The PDK used here is ASAP7 with modified .lib files: the timing, capacitance and power values were changed, while the .lef, .gds and wire RC files are unchanged. All results below are for the modified .lib, and differ from what the original PDK gives.

File: src/rtl/fifo_sync_prog.sv
// Single-clock show-ahead FIFO with arbitrary depth, exact fill level and programmable almost flags.
// Define FIFO_SYNC_PROG_ERR_EN to build the sticky overflow/underflow flags.
module fifo_sync_prog #(
    parameter int Depth = 8,
    parameter int Width = 8,
    localparam int AW = $clog2(Depth),
    localparam int LW = $clog2(Depth + 1)
) (
    input  logic             i_clk,
    input  logic             i_rst,
    input  logic             i_wr_en,
    input  logic [Width-1:0] i_wr_data,
    input  logic             i_rd_en,
    input  logic [LW-1:0]    i_afull_thr,
    input  logic [LW-1:0]    i_aempty_thr,
    input  logic             i_err_clr,
    output logic [Width-1:0] o_rd_data,
    output logic             o_full,
    output logic             o_empty,
    output logic             o_almost_full,
    output logic             o_almost_empty,
    output logic [LW-1:0]    o_level,
    output logic             o_overflow,
    output logic             o_underflow
);

    logic [Width-1:0] mem_q [Depth];
    logic [AW-1:0]    wr_ptr_q, wr_ptr_d;
    logic [AW-1:0]    rd_ptr_q, rd_ptr_d;
    logic [LW-1:0]    level_q, level_d;
    logic             full_q, empty_q, afull_q, aempty_q;
    logic             wr_acc, rd_acc;

    // Accepts look only at registered full/empty, so there is no pass-through.
    assign wr_acc = i_wr_en & ~full_q;
    assign rd_acc = i_rd_en & ~empty_q;

    always_comb begin
        wr_ptr_d = wr_ptr_q;
        rd_ptr_d = rd_ptr_q;
        level_d  = level_q;
        if (wr_acc)
            wr_ptr_d = (wr_ptr_q == AW'(Depth - 1)) ? '0 : wr_ptr_q + AW'(1);
        if (rd_acc)
            rd_ptr_d = (rd_ptr_q == AW'(Depth - 1)) ? '0 : rd_ptr_q + AW'(1);
        case ({wr_acc, rd_acc})
            2'b10:   level_d = level_q + LW'(1);
            2'b01:   level_d = level_q - LW'(1);
            default: level_d = level_q;
        endcase
    end

    always_ff @(posedge i_clk or posedge i_rst) begin
        if (i_rst) begin
            wr_ptr_q <= '0;
            rd_ptr_q <= '0;
            level_q  <= '0;
            full_q   <= 1'b0;
            empty_q  <= 1'b1;
            afull_q  <= 1'b0;
            aempty_q <= 1'b1;
        end else begin
            wr_ptr_q <= wr_ptr_d;
            rd_ptr_q <= rd_ptr_d;
            level_q  <= level_d;
            full_q   <= (level_d == LW'(Depth));
            empty_q  <= (level_d == '0);
            afull_q  <= (level_d >= i_afull_thr);
            aempty_q <= (level_d <= i_aempty_thr);
        end
    end

    // Storage carries no reset; validity is tracked purely by the level.
    always_ff @(posedge i_clk) begin
        if (wr_acc)
            mem_q[wr_ptr_q] <= i_wr_data;
    end

    assign o_rd_data      = mem_q[rd_ptr_q];
    assign o_full         = full_q;
    assign o_empty        = empty_q;
    assign o_almost_full  = afull_q;
    assign o_almost_empty = aempty_q;
    assign o_level        = level_q;

`ifdef FIFO_SYNC_PROG_ERR_EN
    logic ovf_q, unf_q;

    // A new error in the same cycle as a clear keeps the flag set.
    always_ff @(posedge i_clk or posedge i_rst) begin
        if (i_rst) begin
            ovf_q <= 1'b0;
            unf_q <= 1'b0;
        end else begin
            if (i_wr_en & full_q)
                ovf_q <= 1'b1;
            else if (i_err_clr)
                ovf_q <= 1'b0;
            if (i_rd_en & empty_q)
                unf_q <= 1'b1;
            else if (i_err_clr)
                unf_q <= 1'b0;
        end
    end

    assign o_overflow  = ovf_q;
    assign o_underflow = unf_q;
`else
    logic unused_err_clr;
    assign unused_err_clr = i_err_clr;
    assign o_overflow     = 1'b0;
    assign o_underflow    = 1'b0;
`endif

endmodule

File: config.mk
export PLATFORM = asap7
export DESIGN_NAME = fifo_sync_prog
export DESIGN_NICKNAME = d
export VERILOG_FILES = /design/src/rtl/fifo_sync_prog.sv
export SDC_FILE = /design/constraint.sdc
export NUM_CORES = 1
export LEC_CHECK = 0
export BC_NLDM_LIB_FILES = /design/modified/asap7sc7p5t_AO_RVT_FF_nldm_211120.lib /design/modified/asap7sc7p5t_INVBUF_RVT_FF_nldm_220122.lib /design/modified/asap7sc7p5t_OA_RVT_FF_nldm_211120.lib /design/modified/asap7sc7p5t_SIMPLE_RVT_FF_nldm_211120.lib /design/modified/asap7sc7p5t_SEQ_RVT_FF_nldm_220123.lib
export BUFFER_PORTS_ARGS = -buffer_cell BUFx4_ASAP7_75t_R
export CAP_MARGIN = 20
export CORE_UTILIZATION = 46
export CORNER = BC
export CTS_CLUSTER_DIAMETER = 50
export DETAILED_ROUTE_END_ITERATION = 10
export GPL_TIMING_DRIVEN = 1
export PLACE_DENSITY = 0.7
export SKIP_CTS_REPAIR_TIMING = 1
export SLEW_MARGIN = 0
export SYNTH_ARGS = -nofsm -noshare
export SYNTH_HDL_FRONTEND = slang
export SYNTH_SLANG_ARGS = --single-unit
File: constraint.sdc
# times in ps, capacitances in fF
create_clock -name i_clk -period 260 [get_ports i_clk]
set_input_delay 13 -clock i_clk [delete_from_list [all_inputs] [get_ports i_clk]]
set_output_delay 13 -clock i_clk [all_outputs]
set_load 5 [all_outputs]
File: asap7_excerpts/config.mk
# Excerpt of asap7/config.mk
# The design's config.mk overrides what is set with ?=.
export DONT_USE_CELLS          = *x1p*_ASAP7* *xp*_ASAP7*
export DONT_USE_CELLS          += SDF* ICG*
export MIN_ROUTING_LAYER       ?= M2
export MIN_CLK_ROUTING_LAYER   ?= M4
export MAX_ROUTING_LAYER       ?= M7
File: asap7_excerpts/tech.lef
# Excerpt of asap7/lef/asap7_tech_1x_201209.lef
LAYER M2
  TYPE ROUTING ;
  DIRECTION HORIZONTAL ;
  WIDTH 0.018 ;
  PITCH 0.045 0.036 ;
END M2
LAYER M3
  TYPE ROUTING ;
  DIRECTION VERTICAL ;
  PITCH 0.036 ;
  WIDTH 0.018 ;
END M3
LAYER M4
  TYPE ROUTING ;
  DIRECTION HORIZONTAL ;
  PITCH 0.048 ;
  WIDTH 0.024 ;
END M4
LAYER M5
  TYPE ROUTING ;
  DIRECTION VERTICAL ;
  PITCH 0.048 ;
  WIDTH 0.024 ;
END M5
LAYER M6
  TYPE ROUTING ;
  DIRECTION HORIZONTAL ;
  PITCH 0.064 ;
  WIDTH 0.032 ;
END M6
LAYER M7
  TYPE ROUTING ;
  DIRECTION VERTICAL ;
  PITCH 0.064 ;
  WIDTH 0.032 ;
  TYPE ROUTING ;
  DIRECTION VERTICAL ;
END M7
# Excerpt of asap7/lef/asap7sc7p5t_28_R_1x_220121a.lef
SITE asap7sc7p5t
  CLASS CORE ;
  SIZE 0.054 BY 0.270 ;
END asap7sc7p5t
File: asap7_excerpts/setRC.tcl
# Excerpt of asap7/setRC.tcl
# Resistance in kohm and capacitance in fF, per um of wire. Final timing uses extracted values instead.
set_layer_rc -layer M2 -resistance 4.62311E-02 -capacitance 1.84542E-01
set_layer_rc -layer M3 -resistance 3.63251E-02 -capacitance 1.53955E-01
set_layer_rc -layer M4 -resistance 2.03083E-02 -capacitance 1.89434E-01
set_layer_rc -layer M5 -resistance 1.93005E-02 -capacitance 1.71593E-01
set_layer_rc -layer M6 -resistance 1.18619E-02 -capacitance 1.76146E-01
set_layer_rc -layer M7 -resistance 1.25311E-02 -capacitance 1.47030E-01
set_wire_rc -signal -resistance 3.23151E-02 -capacitance 1.73323E-01
set_wire_rc -clock -resistance 5.13971E-02 -capacitance 1.44549E-01
File: asap7_excerpts/modified/cells.lib
/* modified .lib (not the original values) */
/* An excerpt, not the whole library; the values are the modified ones that the flow read. It holds,
   for a selection of cell families, the type with the most total area after synthesis (run 1). Some
   cells of the worst setup path after layout (run 1) are included. Delay tables are given for some
   arcs of that path, cut to the rows and columns near its slews and loads. Where several tables fit
   an arc's edges, the slowest sets its delay; tables that set no delay on this path are left out.
   The other tables are samples, cut to their first index points. Units and nominal conditions, the
   same in each file, are given once. Everything else is left out. */
/* /design/modified/asap7sc7p5t_AO_RVT_FF_nldm_211120.lib (modified) */
library (asap7sc7p5t_AO_RVT_FF_nldm_211120) {
  delay_model : table_lookup;
  capacitive_load_unit (1,ff);
  leakage_power_unit : "1pW";
  time_unit : "1ps";
  voltage_unit : "1V";
  input_threshold_pct_fall : 50;
  input_threshold_pct_rise : 50;
  nom_voltage : 0.77;
  output_threshold_pct_fall : 50;
  output_threshold_pct_rise : 50;
  slew_lower_threshold_pct_fall : 10;
  slew_lower_threshold_pct_rise : 10;
  slew_upper_threshold_pct_fall : 90;
  slew_upper_threshold_pct_rise : 90;
  lu_table_template (delay_template_7x7_x1) {
    variable_1 : input_net_transition;
    variable_2 : total_output_net_capacitance;
  }
  power_lut_template (power_template_7x7_x1) {
    variable_1 : input_transition_time;
    variable_2 : total_output_net_capacitance;
  }
  cell (AO21x1_ASAP7_75t_R) {
    area : 0.08748;
    leakage_power () {
      value : 34.4463;
    }
    pin (Y) {
      direction : output;
      function : "(A1 * A2) + (B)";
      max_capacitance : 46.08;
      timing () {
        related_pin : "A1";
        timing_sense : positive_unate;
        timing_type : combinational;
        cell_rise (delay_template_7x7_x1) {
          index_1 ("5, 10");
          index_2 ("0.72, 1.44");
          values ( \
            "10.4597, 12.3893", \
            "11.2044, 13.1372" \
          );
        }
      }
      internal_power () {
        related_pin : "B";
        when : "(!A1 * !A2)";
        rise_power (power_template_7x7_x1) {
          index_1 ("5, 10");
          index_2 ("0.72, 1.44, 2.88");
          values ( \
            "0.113352, 0.118685, 0.12331", \
            "0.10791, 0.112298, 0.117084" \
          );
        }
      }
    }
    pin (A1) {
      direction : input;
      capacitance : 0.601408;
    }
    pin (A2) {
      direction : input;
      capacitance : 0.615148;
    }
    pin (B) {
      direction : input;
      capacitance : 0.615429;
    }
  }
}
/* /design/modified/asap7sc7p5t_INVBUF_RVT_FF_nldm_220122.lib (modified) */
library (asap7sc7p5t_INVBUF_RVT_FF_nldm_211120) {
  lu_table_template (delay_template_7x7_x1) {
    variable_1 : input_net_transition;
    variable_2 : total_output_net_capacitance;
  }
  cell (BUFx16f_ASAP7_75t_R) {
    area : 0.32076;
    pin (Y) {
      direction : output;
      function : "A";
      max_capacitance : 737.28;
      timing () {
        related_pin : "A";
        timing_sense : positive_unate;
        timing_type : combinational;
        cell_rise (delay_template_7x7_x1) {
          index_1 ("10, 20, 40");
          index_2 ("23.04, 46.08, 92.16");
          values ( \
            "20.676, 25.9421, 35.8242", \
            "23.7467, 28.9775, 38.8452", \
            "28.2235, 33.5632, 43.4417" \
          );
        }
      }
    }
    pin (A) {
      direction : input;
      capacitance : 2.62348;
    }
  }
  cell (BUFx2_ASAP7_75t_R) {
    area : 0.0729;
    leakage_power () {
      value : 38.2706;
    }
    pin (Y) {
      direction : output;
      function : "A";
      max_capacitance : 92.16;
    }
    pin (A) {
      direction : input;
      capacitance : 0.582812;
    }
  }
  cell (BUFx4_ASAP7_75t_R) {
    area : 0.10206;
    pin (Y) {
      direction : output;
      function : "A";
      max_capacitance : 184.32;
      timing () {
        related_pin : "A";
        timing_sense : positive_unate;
        timing_type : combinational;
        cell_fall (delay_template_7x7_x1) {
          index_1 ("5, 10");
          index_2 ("2.88, 5.76, 11.52");
          values ( \
            "20.4631, 23.2334, 27.8328", \
            "22.0891, 24.9102, 29.5262" \
          );
        }
      }
    }
    pin (A) {
      direction : input;
      capacitance : 0.587786;
    }
  }
  cell (INVx1_ASAP7_75t_R) {
    area : 0.04374;
    leakage_power () {
      value : 14.3511;
    }
    pin (Y) {
      direction : output;
      function : "!A";
      max_capacitance : 46.08;
      timing () {
        related_pin : "A";
        timing_sense : negative_unate;
        timing_type : combinational;
        cell_rise (delay_template_7x7_x1) {
          index_1 ("5, 10");
          index_2 ("0.72, 1.44");
          values ( \
            "5.5599, 7.67398", \
            "7.14212, 9.4742" \
          );
        }
      }
    }
    pin (A) {
      direction : input;
      capacitance : 0.738413;
    }
  }
}
/* /design/modified/asap7sc7p5t_OA_RVT_FF_nldm_211120.lib (modified) */
library (asap7sc7p5t_OA_RVT_FF_nldm_211120) {
  lu_table_template (delay_template_7x7_x1) {
    variable_1 : input_net_transition;
    variable_2 : total_output_net_capacitance;
  }
  cell (OA211x2_ASAP7_75t_R) {
    area : 0.11664;
    pin (Y) {
      direction : output;
      function : "(A1 * B * C) + (A2 * B * C)";
      max_capacitance : 92.16;
      timing () {
        related_pin : "B";
        timing_sense : positive_unate;
        timing_type : combinational;
        when : "(A1 * A2 * C)";
        cell_fall (delay_template_7x7_x1) {
          index_1 ("10, 20, 40");
          index_2 ("1.44, 2.88");
          values ( \
            "19.8228, 21.922", \
            "22.106, 24.2082", \
            "27.1869, 29.2655" \
          );
        }
      }
    }
    pin (A1) {
      direction : input;
      capacitance : 0.741397;
    }
    pin (A2) {
      direction : input;
      capacitance : 0.781474;
    }
    pin (B) {
      direction : input;
      capacitance : 0.598713;
    }
    pin (C) {
      direction : input;
      capacitance : 0.612748;
    }
  }
  cell (OA21x2_ASAP7_75t_R) {
    area : 0.10206;
    leakage_power () {
      value : 81.6912;
    }
    pin (Y) {
      direction : output;
      function : "(A1 * B) + (A2 * B)";
      max_capacitance : 92.16;
    }
    pin (A1) {
      direction : input;
      capacitance : 0.847149;
    }
    pin (A2) {
      direction : input;
      capacitance : 0.888431;
    }
    pin (B) {
      direction : input;
      capacitance : 0.87176;
    }
  }
}
/* /design/modified/asap7sc7p5t_SIMPLE_RVT_FF_nldm_211120.lib (modified) */
library (asap7sc7p5t_SIMPLE_RVT_FF_nldm_250407) {
  lu_table_template (delay_template_7x7) {
    variable_1 : input_net_transition;
    variable_2 : total_output_net_capacitance;
  }
  power_lut_template (power_template_7x7) {
    variable_1 : input_transition_time;
    variable_2 : total_output_net_capacitance;
  }
  cell (AND4x1_ASAP7_75t_R) {
    area : 0.10206;
    cell_leakage_power : 46.2452;
    leakage_power () {
      value : 46.2452;
    }
    pin (Y) {
      direction : output;
      function : "(A * B * C * D)";
      max_capacitance : 46.08;
      timing () {
        related_pin : "A";
        timing_sense : positive_unate;
        timing_type : combinational;
        cell_rise (delay_template_7x7) {
          index_1 ("5, 10");
          index_2 ("0.72, 1.44");
          values ( \
            "16.3695, 18.8509", \
            "17.365, 19.8453" \
          );
        }
      }
    }
    pin (A) {
      direction : input;
      capacitance : 0.821987;
    }
    pin (B) {
      direction : input;
      capacitance : 0.767324;
    }
    pin (C) {
      direction : input;
      capacitance : 0.765139;
    }
    pin (D) {
      direction : input;
      capacitance : 0.78757;
    }
  }
  cell (MAJx2_ASAP7_75t_R) {
    area : 0.13122;
    cell_leakage_power : 52.9532;
    leakage_power () {
      value : 52.9532;
    }
    pin (Y) {
      direction : output;
      function : "(A * B) + (A * C) + (B * C)";
      max_capacitance : 92.16;
      timing () {
        related_pin : "A";
        timing_sense : positive_unate;
        timing_type : combinational;
        cell_rise (delay_template_7x7) {
          index_1 ("5, 10");
          index_2 ("1.44, 2.88, 5.76");
          values ( \
            "15.0712, 17.4029, 21.3918", \
            "16.3811, 18.7092, 22.6884" \
          );
        }
      }
    }
    pin (A) {
      direction : input;
      capacitance : 0.924125;
    }
    pin (B) {
      direction : input;
      capacitance : 1.75098;
    }
    pin (C) {
      direction : input;
      capacitance : 1.50788;
    }
  }
  cell (NAND2x1_ASAP7_75t_R) {
    area : 0.08748;
    cell_leakage_power : 37.9719;
    leakage_power () {
      value : 37.9719;
    }
    pin (Y) {
      direction : output;
      function : "(!A) + (!B)";
      max_capacitance : 46.08;
      timing () {
        related_pin : "B";
        timing_sense : negative_unate;
        timing_type : combinational;
        cell_fall (delay_template_7x7) {
          index_1 ("40, 80");
          index_2 ("0.72, 1.44");
          values ( \
            "10.4561, 14.2424", \
            "12.1712, 17.0627" \
          );
        }
      }
      internal_power () {
        related_pin : "B";
        rise_power (power_template_7x7) {
          index_1 ("5, 10, 20");
          index_2 ("0.72, 1.44");
          values ( \
            "0.295251, 0.322805", \
            "0.269286, 0.293192", \
            "0.260107, 0.274408" \
          );
        }
      }
    }
    pin (A) {
      direction : input;
      capacitance : 1.10056;
    }
    pin (B) {
      direction : input;
      capacitance : 1.10216;
    }
  }
  cell (NOR2x1_ASAP7_75t_R) {
    area : 0.08748;
    cell_leakage_power : 22.019;
    leakage_power () {
      value : 22.019;
    }
    pin (Y) {
      direction : output;
      function : "(!A * !B)";
      max_capacitance : 46.08;
      timing () {
        related_pin : "A";
        timing_sense : negative_unate;
        timing_type : combinational;
        cell_rise (delay_template_7x7) {
          index_1 ("5, 10");
          index_2 ("0.72, 1.44, 2.88");
          values ( \
            "5.21697, 6.66946, 9.51034", \
            "6.15405, 7.6529, 10.508" \
          );
        }
      }
    }
    pin (A) {
      direction : input;
      capacitance : 1.29643;
    }
    pin (B) {
      direction : input;
      capacitance : 1.31399;
    }
  }
  cell (OR3x1_ASAP7_75t_R) {
    area : 0.08748;
    cell_leakage_power : 30.5788;
    leakage_power () {
      value : 30.5788;
    }
    pin (Y) {
      direction : output;
      function : "(A) + (B) + (C)";
      max_capacitance : 46.08;
      timing () {
        related_pin : "C";
        timing_sense : positive_unate;
        timing_type : combinational;
        cell_fall (delay_template_7x7) {
          index_1 ("5, 10, 20");
          index_2 ("0.72, 1.44");
          values ( \
            "22.1179, 24.993", \
            "23.1084, 25.9824", \
            "25.0154, 27.8762" \
          );
        }
      }
    }
    pin (A) {
      direction : input;
      capacitance : 0.634084;
    }
    pin (B) {
      direction : input;
      capacitance : 0.594791;
    }
    pin (C) {
      direction : input;
      capacitance : 0.62688;
    }
  }
  cell (TIEHIx1_ASAP7_75t_R) {
    area : 0.04374;
    cell_leakage_power : 0.588095;
    leakage_power () {
      value : 0.588095;
    }
    pin (H) {
      direction : output;
      function : "1";
    }
  }
  cell (XNOR2x2_ASAP7_75t_R) {
    area : 0.16038;
    cell_leakage_power : 75.6389;
    leakage_power () {
      value : 75.6389;
    }
    pin (Y) {
      direction : output;
      function : "(A * B) + (!A * !B)";
      max_capacitance : 92.16;
      timing () {
        related_pin : "A";
        timing_sense : non_unate;
        timing_type : combinational;
        cell_rise (delay_template_7x7) {
          index_1 ("5, 10");
          index_2 ("1.44, 2.88");
          values ( \
            "25.5044, 28.2933", \
            "26.9256, 29.7211" \
          );
        }
      }
    }
    pin (A) {
      direction : input;
      capacitance : 1.50431;
    }
    pin (B) {
      direction : input;
      capacitance : 1.40993;
    }
  }
}
/* /design/modified/asap7sc7p5t_SEQ_RVT_FF_nldm_220123.lib (modified) */
library (asap7sc7p5t_SEQ_RVT_FF_nldm_220123) {
  lu_table_template (delay_template_7x7) {
    variable_1 : input_net_transition;
    variable_2 : total_output_net_capacitance;
  }
  power_lut_template (passive_power_template_7x1) {
    variable_1 : input_transition_time;
  }
  cell (DFFASRHQNx1_ASAP7_75t_R) {
    area : 0.37908;
    pin (QN) {
      direction : output;
      function : "IQN";
      max_capacitance : 46.08;
      timing () {
        related_pin : "CLK";
        timing_sense : non_unate;
        timing_type : rising_edge;
        cell_rise (delay_template_7x7) {
          index_1 ("10, 20, 40");
          index_2 ("2.88, 5.76");
          values ( \
            "40.1801, 48.3079", \
            "42.4545, 50.5849", \
            "45.7543, 53.8841" \
          );
        }
      }
    }
    pin (CLK) {
      direction : input;
      capacitance : 0.573593;
    }
    pin (D) {
      direction : input;
      capacitance : 0.710709;
    }
    pin (RESETN) {
      direction : input;
      capacitance : 0.915316;
    }
    pin (SETN) {
      direction : input;
      capacitance : 1.32748;
    }
    ff (IQN,IQNN) {
      clear : "!SETN";
      clocked_on : "CLK";
      next_state : "!D";
      preset : "!RESETN";
    }
  }
  cell (DFFHQNx1_ASAP7_75t_R) {
    area : 0.2916;
    leakage_power () {
      value : 99.4607;
    }
    pin (QN) {
      direction : output;
      function : "IQN";
      max_capacitance : 46.08;
    }
    pin (CLK) {
      direction : input;
      capacitance : 0.595091;
      internal_power () {
        when : "(!D * !QN)";
        fall_power (passive_power_template_7x1) {
          index_1 ("5, 10");
          values ( \
            "0.817531, 0.810932" \
          );
        }
      }
    }
    pin (D) {
      direction : input;
      capacitance : 0.708339;
    }
    ff (IQN,IQNN) {
      clocked_on : "CLK";
      next_state : "!D";
    }
  }
}
Results with the modified .lib:
## Word-level counts from Yosys, hierarchy flattened

Memories as Yosys holds them, arrays and structs flattened.
Index checks and enable logic that the tools add are counted.

- Eq/ne operators: 5
- $lt $le $gt $ge: 2
- Add/subtract/negate cells: 4
- Bitwise gates (word level): 4
- Mux-type cells: 5
- Reductions and logical operators: 1

Operators by type and width:

| kind | number |
|---|---|
| case mux 4 bit (2 select lines) | 1 |
| adder 3 x 1 -> 3 bit, second input constant | 2 |
| equality test 3 bit, second input constant | 2 |
| 2-to-1 mux 3 bit | 2 |
| adder 4 x 1 -> 4 bit, second input constant | 1 |
| equality test 4 bit, second input constant | 1 |
| >= comparator 4 bit | 1 |
| less-or-equal comparator 4 bit | 1 |
| logical NOT 4 bit | 1 |
| subtractor 4 x 1 -> 4 bit, second input constant | 1 |
| bitwise AND 1 bit | 2 |
| equality test 2 x 1 -> 1 bit, second input constant | 1 |
| equality test 2 bit, second input constant | 1 |
| 2-to-1 mux 1 bit | 2 |
| NOT 1 bit | 2 |

- RAM bits: 64
- Flip-flop bits (word level): 14
- Memories: 1
- Output and inout bits: 18

Memory list:

| memory | depth | bits a word | read ports | clocked after Yosys merged registers in | wr ports | line | source |
|---|---|---|---|---|---|---|---|
| mem_q | 8 | 8 | 1 | 0 | 1 | 27 | `logic [Width-1:0] mem_q [Depth];` |

## Longest topological paths before layout

Gate-level depths: netlist (run 1).

- Word-level depth: 5
- Gate-level depth with buffers: 10

## Least setup slack after synthesis (run 1)

Ideal clock, no wire load.

- Path kind: register to register
- Start: reg level_q[1], in the netlist o_level[1]
- End: reg aempty_q, in the netlist o_almost_empty
- Arrival: 232.6 ps
- Setup slack: 22.4 ps
- Stages on the path, launching flop included: 8
- Path through: DFFASRHQNx1 -> INVx1 -> FAx1 -> AO21x1 -> OR2x2 -> AO21x1 -> OA211x2 -> OR3x2

- Cells in the longest elaborated chain, start to end: 3

Ends and longest elaborated chain:

| item | line | source |
|---|---|---|
| from (decl) | 30 | `logic [LW-1:0] level_q, level_d;` |
| from (signal assigned) | 65 | `level_q <= level_d;` |
| subtractor 4 x 1 -> 4 bit or adder 4 x 1 -> 4 bit (tied branches) | 48, 47 |  |
| case mux 4 bit (2 select lines) * | 46 | `case ({wr_acc, rd_acc})` |
| less-or-equal comparator 4 bit * | 69 | `aempty_q <= (level_d <= i_aempty_thr);` |
| to (signal assigned) | 69 |  |
| to (decl) | 31 | `logic full_q, empty_q, afull_q, aempty_q;` |

Every way passes the cells marked *; elsewhere a longest branch is shown, timed or not.
A chain may end at the register's enable or synchronous reset.

## Worst setup path in the final report (run 1)

- Start: reg rd_ptr_q[0]
- End: out o_rd_data[0]

- Cells in the longest elaborated chain, start to end: 1

Ends and longest elaborated chain:

| item | line | source |
|---|---|---|
| from (decl) | 29 | `logic [AW-1:0] rd_ptr_q, rd_ptr_d;` |
| from (signal assigned) | 64 | `rd_ptr_q <= rd_ptr_d;` |
| memory read (8 x 8 bit) | -- |  |
| to (decl) | 17 | `output logic [Width-1:0] o_rd_data,` |

No other way between the ends.

## Use of the excerpt's cells after synthesis (run 1)

Instances and area:

| cell type | number | total area (sq um) |
|---|---|---|
| DFFHQNx1 | 64 | 18.662 |
| AO21x1 | 61 | 5.336 |
| DFFASRHQNx1 | 14 | 5.307 |
| NAND2x1 | 56 | 4.899 |
| NOR2x1 | 49 | 4.287 |
| OA21x2 | 32 | 3.266 |
| OA211x2 | 25 | 2.916 |
| BUFx2 | 37 | 2.697 |
| INVx1 | 51 | 2.231 |
| XNOR2x2 | 8 | 1.283 |
| OR3x1 | 14 | 1.225 |
| AND4x1 | 6 | 0.612 |
| MAJx2 | 2 | 0.262 |
| TIEHIx1 | 1 | 0.044 |
| types not in the excerpt (18) | 34 | 3.689 |
| total | 454 | 56.716 |

## Worst setup path after layout (run 1), arc by arc

Extracted parasitics: loads include the wires, and delays are computed at the effective capacitance, not at the whole load.

- Path kind: register to output
- Clock arrival at the launching flip-flop: 50.6 ps

Arcs:

| cell type | timing arc | edges | input wire delay (ps) | input transition (ps) | fanout | output load (fF) | arc delay (ps) | arrival at the output (ps) |
|---|---|---|---|---|---|---|---|---|
| DFFASRHQNx1 | CLK -> QN | rise -> rise | 0.0 | 20.3 | 2 | 4.43 | 46.7 | 97.3 |
| BUFx16f | A -> Y | rise -> rise | 0.3 | 31.7 | 34 | 42.56 | 23.4 | 121.0 |
| NAND2x1 | B -> Y | rise -> fall | 22.3 | 73.2 | 1 | 0.65 | 11.4 | 154.7 |
| OA211x2 | B -> Y | fall -> fall | 0.0 | 18.0 | 1 | 1.04 | 21.0 | 175.8 |
| OR3x1 | C -> Y | fall -> fall | 0.1 | 7.8 | 1 | 0.98 | 23.7 | 199.6 |
| OA21x2 | B -> Y | fall -> fall | 0.1 | 12.2 | 1 | 1.17 | 10.5 | 210.2 |
| BUFx4 | A -> Y | fall -> fall | 0.2 | 5.5 | 1 | 5.15 | 22.6 | 233.0 |

- Arrival: 233.4 ps
- Required time: 247.0 ps
- Setup slack: 13.6 ps

Results with the modified .lib:
==> summary.md, run 1 <==
| Metric | Value |
|---|---|
| Status | complete, no violations |
| Die height | about 13 um |
| HPWL Detailed | ~650 um |
| Clock Pin Slew Worst Setup and Hold Paths | roughly 20 ps |
| Finished Cell Area | about 64 um2 |
| Final hold vios | 0 |
| Synthesized area | ~57 um2 |
| Overflow after GRT | 0 |
| CTS tree | done |
| GR peak layer | M2 |
| FFs w/ async S/R, synth | 17.9% |
| Post-place instance area | about 60 um2 |
| Fin crit period | 246 ps |
| Most common cell after layout, fill and taps aside | DFFHQNx1 |
| Skew final | 3.03 ps |
| Final Net Count | about 520 |
| First-pass iteration count of the detailed router | 4 |
| Prevailing post-synth register cell | DFFHQNx1 |
| Clock insertion delay at the later pin of the skew report | 51 ps |
| Max Cap Viol | 0 |
| Final Max Slew Viols | 0 |
| Worst Hold Class | input port to flip-flop |
| Unique masters post-synth | 32 |
| Max Buffers Root-to-Sink | 2 |
| Area Overhead vs Synth | 13.4% |
| Total Wirelength | roughly 1000 um |
| CP Data Arrival Time | between 200 and 250 ps |
| Setup WS post-layout | about 14 ps |
| Grt M3 use | between 10% and 20% |
| CP startpoint kind | flip-flop |
| Final Util | between 50% and 60% |
| Worst Reg-to-Reg Cells | 7 |
| Setup WS pre-CTS | about 25 ps |
| M2 Track Usage GR | around 17% |
| Routability cong. | between 0.5 and 0.6 |
| Final Cycle Share | 94.8% |
| Port-buffer cells | 35 |
| CP Capture Type | output pin |
| Num CTS Buffers | 9 |
| Final Non-Filler Cells | just under 600 |
| RSZ-0062 raised after global routing | false |
| Core area | 120 um2 |
| M4 Use GR | 2.37% |
| Max Fclk | between 4 and 5 GHz |
| Final setup violation count | 0 |
| WHS | roughly 4.2 ps |
| Share of cells above drive strength 1 | a little under a third |
| Worst hold stages | 4 |
| Root Driver | BUFx4 |
| Syn Area/Cell | between 0.1 and 0.15 um2 |
| Relative slew slack | approximately two thirds |
| Final Total Pwr | between 3 and 4 mW |
| Largest net degree at the start of global routing | around 70 |
| Gate Count Post-Synth | between 400 and 500 |
| Cell Rows | 40 |
| YS warnings | 1 |
| Die W | around 13 um |
| Setup_tns | 0 ps |
| Seq/Total Area, Yosys | between 40% and 50% |
| Routed len/inst | around 1.7 um |
| Static leakage | 20.7 nW |
| CTS H-tree lvls | 3 |
| Power per cell area | ~47000 nW/um2 |
| Starting DRT DRC Count | 72 |
| Die Area | ~170 um2 |
| Critical path class | flip-flop to output pin |
| Cell count after placement | between 500 and 600 |
| Largest fanout on the critical path | 34 |
| # IOs | 39 |
| Vias in the first global route | around 3400 |
| GRT Total Usage | 7.23% |
| Antenna Cells | 0 |
| Peak VDD IR | 18100 uV |
| Worst path required time | ~250 ps |
| CTS Sinks | just under 80 |
| Slew at the pin closest to its max-slew limit | 112 ps |
| Most frequent cells in the layout | DFFHQNx1, AO21x1, NAND2x1 |
| Via count | approximately 3800 |
| # DRC | 0 |
| Antenna Nets Post-Route | 0 |
| Vias/cell | 6.46 |
| First-pass GRT wire length | roughly 1600 um |
| Synthesis-stage register bit count | between 70 and 80 |
| Initial core utilization | between 40% and 50% |
-- cells in the mapped netlist (all sizes together), types with 2 or more instances --
| master | count | share of area (%) |
|---|---|---|
| NAND3 | 3 | 0.85 |
| NOR2 | 49 | 7.6 |
| OR3 | 15 | 2.3 |
| AND2 | 6 | 1.0 |
| AND4 | 6 | 1.1 |
| DFFASRHQN | 14 | 9.4 |
| BUF | 39 | 5.1 |
| DFFHQN | 64 | 33 |
| INV | 54 | 4.2 |
| AO21 | 62 | 9.6 |
| OA211 | 25 | 5.1 |
| AO33 | 2 | 0.51 |
| OA21 | 32 | 5.8 |
| MAJ | 2 | 0.46 |
| OR2 | 4 | 0.62 |
| XNOR2 | 8 | 2.3 |
| AND3 | 3 | 0.46 |
| OR5 | 2 | 0.41 |
| NAND2 | 56 | 8.6 |
-- area by class of cell --
type	count	area, um2
clock buffers	12	1.44
clock inverters	2	0.117
fillers	643	55.3
inverters	54	2.41
multi-input cells	281	27.4
flip-flops and latches	78	24.0
well taps	80	2.33
tie cells	16	0.700
repair buffers	62	5.95
-- where the power goes --
part	total (mW)	internal (mW)	switching, mW
registers	1.16	0.961	0.202
logic	1.59	0.788	0.804
clock network	0.289	0.127	0.162
-- per-layer routing --
metal	wire length [um]	part of all wire (%)
M2	414	41
M3	493	49
M4	71	7.1
M5	26	2.6
M6	0	0
M7	0	0
-- flip-flops by register name, summed over array words and instances (netlist names) --
register        cells
mem_q              64
o_full              1
wr_ptr_q            3
rd_ptr_q            3
o_empty             1
o_almost_empty      1
o_level             4
o_almost_full       1
-- cell families (layout without fill, tap and decap cells) --
| group | Yosys count | after routing | synth area share, % |
|---|---|---|---|
| AOI/OAI and AO/OA | 124 | 124 | 21.8 |
| adders and majority gates | 3 | 3 | 0.823 |
| xor gates and xnor gates | 8 | 8 | 2.26 |
| other | 2 | 16 | 0.154 |
| DFF | 78 | 78 | 42.3 |
| and+or+nand+nor | 146 | 146 | 23.4 |
| buffers and inverters | 93 | 130 | 9.31 |
-- critical path, stage by stage, from the launching register on --
cell	delay (ps)
DFFASRHQNx1	47
BUFx16f	23
NAND2x1	11
OA211x2	21
OR3x1	24
OA21x2	10
BUFx4	23
-- path summary, 6_finish.rpt --
| path | startpoint | to | slack (ps) |
|---|---|---|---|
| setup / recovery | rd_ptr_q[0]$_DFFE_PP0P_ | o_rd_data[0] | 14 |
| hold / removal | i_afull_thr[2] | o_almost_full$_DFF_PP0_ | 4 |
| setup reg to reg | o_empty$_DFF_PP1_ | o_almost_empty$_DFF_PP1_ | 21 |
| hold reg to reg | mem_q[3][6]$_DFFE_PP_ | mem_q[3][6]$_DFFE_PP_ | 40 |
| max in group asynchronous | i_rst | o_almost_empty$_DFF_PP1_ | 207 |
| min in group asynchronous | i_rst | wr_ptr_q[0]$_DFFE_PP0P_ | 9 |
(Power assumes the default switching activity.)
==> run 2, diff against run 1 <==
--- a/config.mk
+++ b/config.mk
@@ -6,14 +6,14 @@
 export NUM_CORES = 1
 export LEC_CHECK = 0
 export BC_NLDM_LIB_FILES = /design/modified/asap7sc7p5t_AO_RVT_FF_nldm_211120.lib /design/modified/asap7sc7p5t_INVBUF_RVT_FF_nldm_220122.lib /design/modified/asap7sc7p5t_OA_RVT_FF_nldm_211120.lib /design/modified/asap7sc7p5t_SIMPLE_RVT_FF_nldm_211120.lib /design/modified/asap7sc7p5t_SEQ_RVT_FF_nldm_220123.lib
-export BUFFER_PORTS_ARGS = -buffer_cell BUFx4_ASAP7_75t_R
 export CAP_MARGIN = 20
 export CORE_UTILIZATION = 46
 export CORNER = BC
 export CTS_CLUSTER_DIAMETER = 50
 export DETAILED_ROUTE_END_ITERATION = 10
+export DONT_BUFFER_PORTS = 1
 export GPL_TIMING_DRIVEN = 1
-export PLACE_DENSITY = 0.7
+export PLACE_DENSITY = 0.67
 export SKIP_CTS_REPAIR_TIMING = 1
 export SLEW_MARGIN = 0
 export SYNTH_ARGS = -nofsm -noshare
Results with the modified .lib:
==> run 2 against run 1 <==
Net effect: register-to-register slack worse by 14 ps; cell count increased by 0.51%; global-route usage increased by 0.077 points; combinational power decreased by 6%; critical path depth rose by 2; utilization is 0.76 points lower; highest routed layer unchanged; via count rose by 0.93%; sequential share of layout area increased by 0.53 points; power shrank 2.0%; clock skew hardly changed; hold slack lost 2.4 ps.
==> summary.md, run 2 (synthesis gave the netlist of run 1 again) <==
| Metric | Value |
|---|---|
| Area Overhead vs Synth | 11.8% |
| Slew at the pin closest to its max-slew limit | 147 ps |
| CTS Sinks | 78 |
| Fill cell count | 670 |
| Largest fanout on the critical path | 3 |
| CTS H-tree lvls | 3 |
| First-pass iteration count of the detailed router | 3 |
| Largest net degree at the start of global routing | 68 |
| Vias in the first global route | 3199 |
| Multi-input logic area | roughly 27 um2 |
| WL M3 | around 500 um |
| Worst hold stages | 3 |
| M2 WL | slightly above 400 um |
| RSZ-0062 raised after global routing | false |
| Die Area | 172 um2 |
| Most flop-heavy register | mem_q |
| Fin crit period | between 200 and 300 ps |
| Starting DRT DRC Count | between 50 and 60 |
| Die W | 13.1 um |
| Largest register FFs | 64 |
| Critical path class | flip-flop to flip-flop |
| CTS tree | done |
| Crit path cell chain | NAND2x1, AND2x2, FAx1, NAND2x1, AO33x2, MAJx2, MAJx2, BUFx2 |
| GRT Total Usage | under 10% |
| CP startpoint kind | flip-flop |
| Initial core utilization | 47.4% |
| Status | complete, no violations |
| Skew final | between 3 and 4 ps |
| Final Cycle Share | 97.0% |
| WHS Endpoint | rd_ptr_q[0]$_DFFE_PP0P_ |
| Max Fclk | about 4.0 GHz |
| Family with the most delay on the worst path | adder cells |
| # DRC | 0 |
| M4 wire length | a little under 70 um |
| Peak VDD IR | about 15000 uV |
| Vias/cell | 6.49 |
| Die height | roughly 13 um |
| Bufs and invs on worst path | 1 |
| Worst Hold Class | input port to flip-flop |
| Max Buffers Root-to-Sink | 2 |
| Static leakage | 20.2 nW |
| Worst path required time | 303 ps |
| Via count | between 3000 and 4000 |
| Max Cap Viol | 0 |
| Relative slew slack | 53.9% |
| Final Total Pwr | just under 3 mW |
| Hold Startpoint | i_rd_en |
| Port-buffer cells | 0 |
| Worst reg2reg path startpoint | o_full$_DFF_PP0_ |
| Reg2reg end | o_almost_full$_DFF_PP0_ |
| Most common cell after layout, fill and taps aside | DFFHQNx1 |
| Cell Rows | 40 |
| First-pass GRT wire length | between 1500 and 2000 um |
| Antenna Cells | 0 |
| Total Wirelength | just over 1000 um |
| Critical path's slowest cell | FAx1 |
| Overflow after GRT | 0 |
| Most frequent cells in the layout | DFFHQNx1, AO21x1, BUFx2 |
| Reg2Reg Setup Slack | 8 ps |
| Final Net Count | 526 |
| Routability cong. | around 0.52 |
| Power per cell area | roughly 47000 nW/um2 |
| Setup_tns | 0 ps |
| Final Max Slew Viols | 0 |
| Delay of the slowest critical-path stage | roughly 53 ps |
| Num CTS Buffers | 9 |
| Final hold vios | 0 |
| Worst Reg-to-Reg Cells | 8 |
| CP Data Arrival Time | 296 ps |
| # IOs | 39 |
| Routed len/inst | between 1.5 and 2 um |
| Clock Pin Slew Worst Setup and Hold Paths | ~21 ps |
| Antenna Nets Post-Route | 0 |
| Core area | 120 um2 |
| HPWL Detailed | around 650 um |
| Clock insertion delay at the later pin of the skew report | roughly 52 ps |
| Final setup violation count | 0 |
| Root Driver | BUFx4 |
| Register Area | between 20 and 25 um2 |
| Share of cells above drive strength 1 | about a third |
| CP Capture Type | flip-flop |
## run 2: metrics by stage
stage / utilization (%) / cell area (um2) / hold WS, ps / instances / setup WS [ps]
finish: 53.0 / 63.4 / 1.82 / 588 / 7.75
global route: 53.0 / 63.4 / 0.0422 / 588 / 3.86
CTS: 49.5 / 59.2 / -40.8 / 531 / 22.7
detailed placement: 48.1 / 57.5 / 16.7 / 516 / 25.3
global placement: 48.1 / 57.5 / 16.7 / 516 / 26.3
floorplan: - / 57.3 / 23.1 / 468 / 22.4
## run 2: worst max-delay path by stage
stage	startpoint	to	slack [ps]	cells after the start
floorplan	o_level[1]$_DFF_PP0_	o_almost_empty$_DFF_PP1_	22	7
global placement	o_full$_DFF_PP0_	o_almost_empty$_DFF_PP1_	26	8
detailed placement	o_full$_DFF_PP0_	o_almost_empty$_DFF_PP1_	25	8
CTS	o_full$_DFF_PP0_	o_almost_empty$_DFF_PP1_	23	8
global route	o_full$_DFF_PP0_	o_almost_empty$_DFF_PP1_	4	9
finish	o_full$_DFF_PP0_	o_almost_full$_DFF_PP0_	8	8
## run 2: final cells by class
cell class / count / area share (%)
tie cells: 16 / 1.10
inverters: 54 / 3.79
repair buffers: 64 / 7.61
clock inverters: 2 / 0.253
clock buffers: 13 / 2.55
flip-flops and latches: 78 / 37.8
well taps: 80 / 3.68
multi-input cells: 281 / 43.2
## run 2: power by group
part	internal (mW)	total (mW)	switching, mW
registers	0.961	1.17	0.210
logic	0.712	1.50	0.791
clock network	0.140	0.312	0.172
total	1.81	2.98	1.17
## run 2: metal layers
layer,global-route usage [%],up-vias,part of all wire (%)
M1,-,1555,-
M2,15.9,2046,41
M5,3.03,0,3.6
M4,2.72,40,6.7
M3,14.3,173,49
M7,0,-,0
M6,0,0,0
## run 2: worst reg2reg max path, stage delays in order (launching register included)
cell         delay [ps]
DFFASRHQNx1          45
NAND2x1              20
AND2x2               18
FAx1                 53
NAND2x1              36
AO33x2               24
MAJx2                18
MAJx2                16
BUFx2                13
==> run 3, diff against run 2 <==
--- a/config.mk
+++ b/config.mk
@@ -7,6 +7,7 @@
 export LEC_CHECK = 0
 export BC_NLDM_LIB_FILES = /design/modified/asap7sc7p5t_AO_RVT_FF_nldm_211120.lib /design/modified/asap7sc7p5t_INVBUF_RVT_FF_nldm_220122.lib /design/modified/asap7sc7p5t_OA_RVT_FF_nldm_211120.lib /design/modified/asap7sc7p5t_SIMPLE_RVT_FF_nldm_211120.lib /design/modified/asap7sc7p5t_SEQ_RVT_FF_nldm_220123.lib
 export CAP_MARGIN = 20
+export CORE_MARGIN = 1.5
 export CORE_UTILIZATION = 46
 export CORNER = BC
 export CTS_CLUSTER_DIAMETER = 50
Results with the modified .lib:
==> run 3 against run 2 <==
Net effect: sequential share of layout area up 0.21 points; wire length rose by 2.3%; first-iteration DRC count grew 120%; setup slack gained 0.95 ps; die area is 16% higher; power fell by 1.5%; register-to-register slack barely moved; count of clock-buffer cells in the layout stayed put; global-route usage shrank 0.98 points.
==> summary.md, run 3 (synthesis gave the netlist of run 1 again) <==
| Metric | Value |
|---|---|
| Status | complete, no violations |
| Max Buffers Root-to-Sink | 2 |
| HPWL Detailed | slightly below 700 um |
| RSZ-0062 raised after global routing | false |
| Initial core utilization | a little under half |
| Clock insertion delay at the later pin of the skew report | about 52 ps |
| Total Wirelength | 1040 um |
| Die Area | 199 um2 |
| Max Cap Viol | 0 |
| Num CTS Buffers | 9 |
| First-pass iteration count of the detailed router | 3 |
| Starting DRT DRC Count | 118 |
| Relative slew slack | a little under two thirds |
| Share of cells above drive strength 1 | 32.3% |
| Static leakage | 20.0 nW |
| Setup_tns | 0 ps |
| Area Overhead vs Synth | 11.2% |
| Power per cell area | 46600 nW/um2 |
| Largest fanout on the critical path | 3 |
| Routability cong. | ~0.52 |
| GR peak layer | M2 |
| Final Max Slew Viols | 0 |
| Routed len/inst | between 1.5 and 2 um |
| Peak VDD IR | approximately 19000 uV |
| CP Capture Type | flip-flop |
| Skew final | slightly above 3 ps |
| Final Total Pwr | ~2.9 mW |
| Clock Pin Slew Worst Setup and Hold Paths | a little under 20 ps |
| CTS H-tree lvls | 3 |
| Fill cell count | ~630 |
| Final Cycle Share | 96.7% |
| CP Data Arrival Time | between 300 and 400 ps |
| Vias/cell | around 6.4 |
| # IOs | 39 |
| CP startpoint kind | flip-flop |
| Root Driver | BUFx4 |
| Die height | approximately 14 um |
| Setup WS post-layout | approximately 8.7 ps |
| Antenna Nets Post-Route | 0 |
| Worst path required time | roughly 310 ps |
| Core area | about 120 um2 |
| Largest net degree at the start of global routing | 40 |
| M4 Use GR | approximately 2.8% |
| Largest register FFs | 64 |
| Cell count after placement | between 500 and 600 |
| Most common cell after layout, fill and taps aside | DFFHQNx1 |
| Via count | 3790 |
| CTS tree | done |
| Die W | ~14 um |
| M2 Track Usage GR | 14.0% |
| First-pass GRT wire length | ~1600 um |
| Setup WS pre-CTS | roughly 26 ps |
| Cell Rows | 40 |
| CTS Sinks | 78 |
| # DRC | 0 |
| Most frequent cells in the layout | DFFHQNx1, AO21x1, BUFx2 |
| Most flop-heavy register | mem_q |
| Overflow after GRT | 0 |
| Multi-input logic area | approximately 27 um2 |
| Grt M3 use | 12.0% |
| Max Fclk | 3.98 GHz |
| Worst Hold Class | input port to flip-flop |
| Final setup violation count | 0 |
| Slew at the pin closest to its max-slew limit | approximately 120 ps |
| Final Non-Filler Cells | 588 |
| GRT Total Usage | 6.32% |
| Vias in the first global route | 3215 |
| Fin crit period | about 250 ps |
| Final Net Count | roughly 530 |
| Critical path class | flip-flop to flip-flop |
| Final hold vios | 0 |
| Register Area | 24.0 um2 |
| Antenna Cells | 0 |
| Port-buffer cells | 0 |
==> run 3: area by class of cell <==
type | count | area share (%)
clock buffers | 13 | 2.10
clock inverters | 2 | 0.231
inverters | 54 | 3.82
multi-input cells | 281 | 43.4
flip-flops and latches | 78 | 38.0
well taps | 80 | 3.70
tie cells | 16 | 1.11
repair buffers | 64 | 7.59
==> run 3: final timing paths <==
path / end / from / slack (ps) / cells past startpoint
min in group asynchronous: o_almost_empty$_DFF_PP1_ / i_rst / 3 / 5
max reg2reg: o_almost_empty$_DFF_PP1_ / o_full$_DFF_PP0_ / 9 / 9
min reg2reg: mem_q[3][6]$_DFFE_PP_ / mem_q[3][6]$_DFFE_PP_ / 40 / 2
max: o_almost_empty$_DFF_PP1_ / o_full$_DFF_PP0_ / 9 / 9
max in group asynchronous: o_level[1]$_DFF_PP0_ / i_rst / 230 / 5
min: wr_ptr_q[0]$_DFFE_PP0P_ / i_wr_en / 2 / 3
==> run 3: power breakdown <==
part	total (mW)	internal, mW	switching (mW)
registers	1.17	0.961	0.209
clock network	0.275	0.111	0.164
logic	1.50	0.705	0.790
==> run 3: critical path, stage by stage (launching register included) <==
cell and delay, ps:
DFFASRHQNx1 44, NAND2x1 21, AND2x2 18, FAx1 51, AO21x1 21, OR2x2 17
AO21x1 17, AO32x1 18, BUFx2 14, OR3x2 26
==> run 3: through the flow <==
stage	cell area, um2	util, %	hold WS (ps)
5_1_grt	63.0	52.7	0.201
2_1_floorplan	57.3	-	23.1
6_report	63.0	52.7	1.79
4_1_cts	59.0	49.3	-40.4
3_3_place_gp	57.5	48.1	16.8
3_5_place_dp	57.5	48.1	16.8
==> run 3: metal layers <==
layer / share of wire [%] / vias up / wire [um]
M4: 7.2 / 40 / 75
M1: - / 1555 / -
M5: 4.0 / 0 / 42
M7: 0 / - / 0
M6: 0 / 0 / 0
M2: 40 / 2014 / 421
M3: 48 / 181 / 504
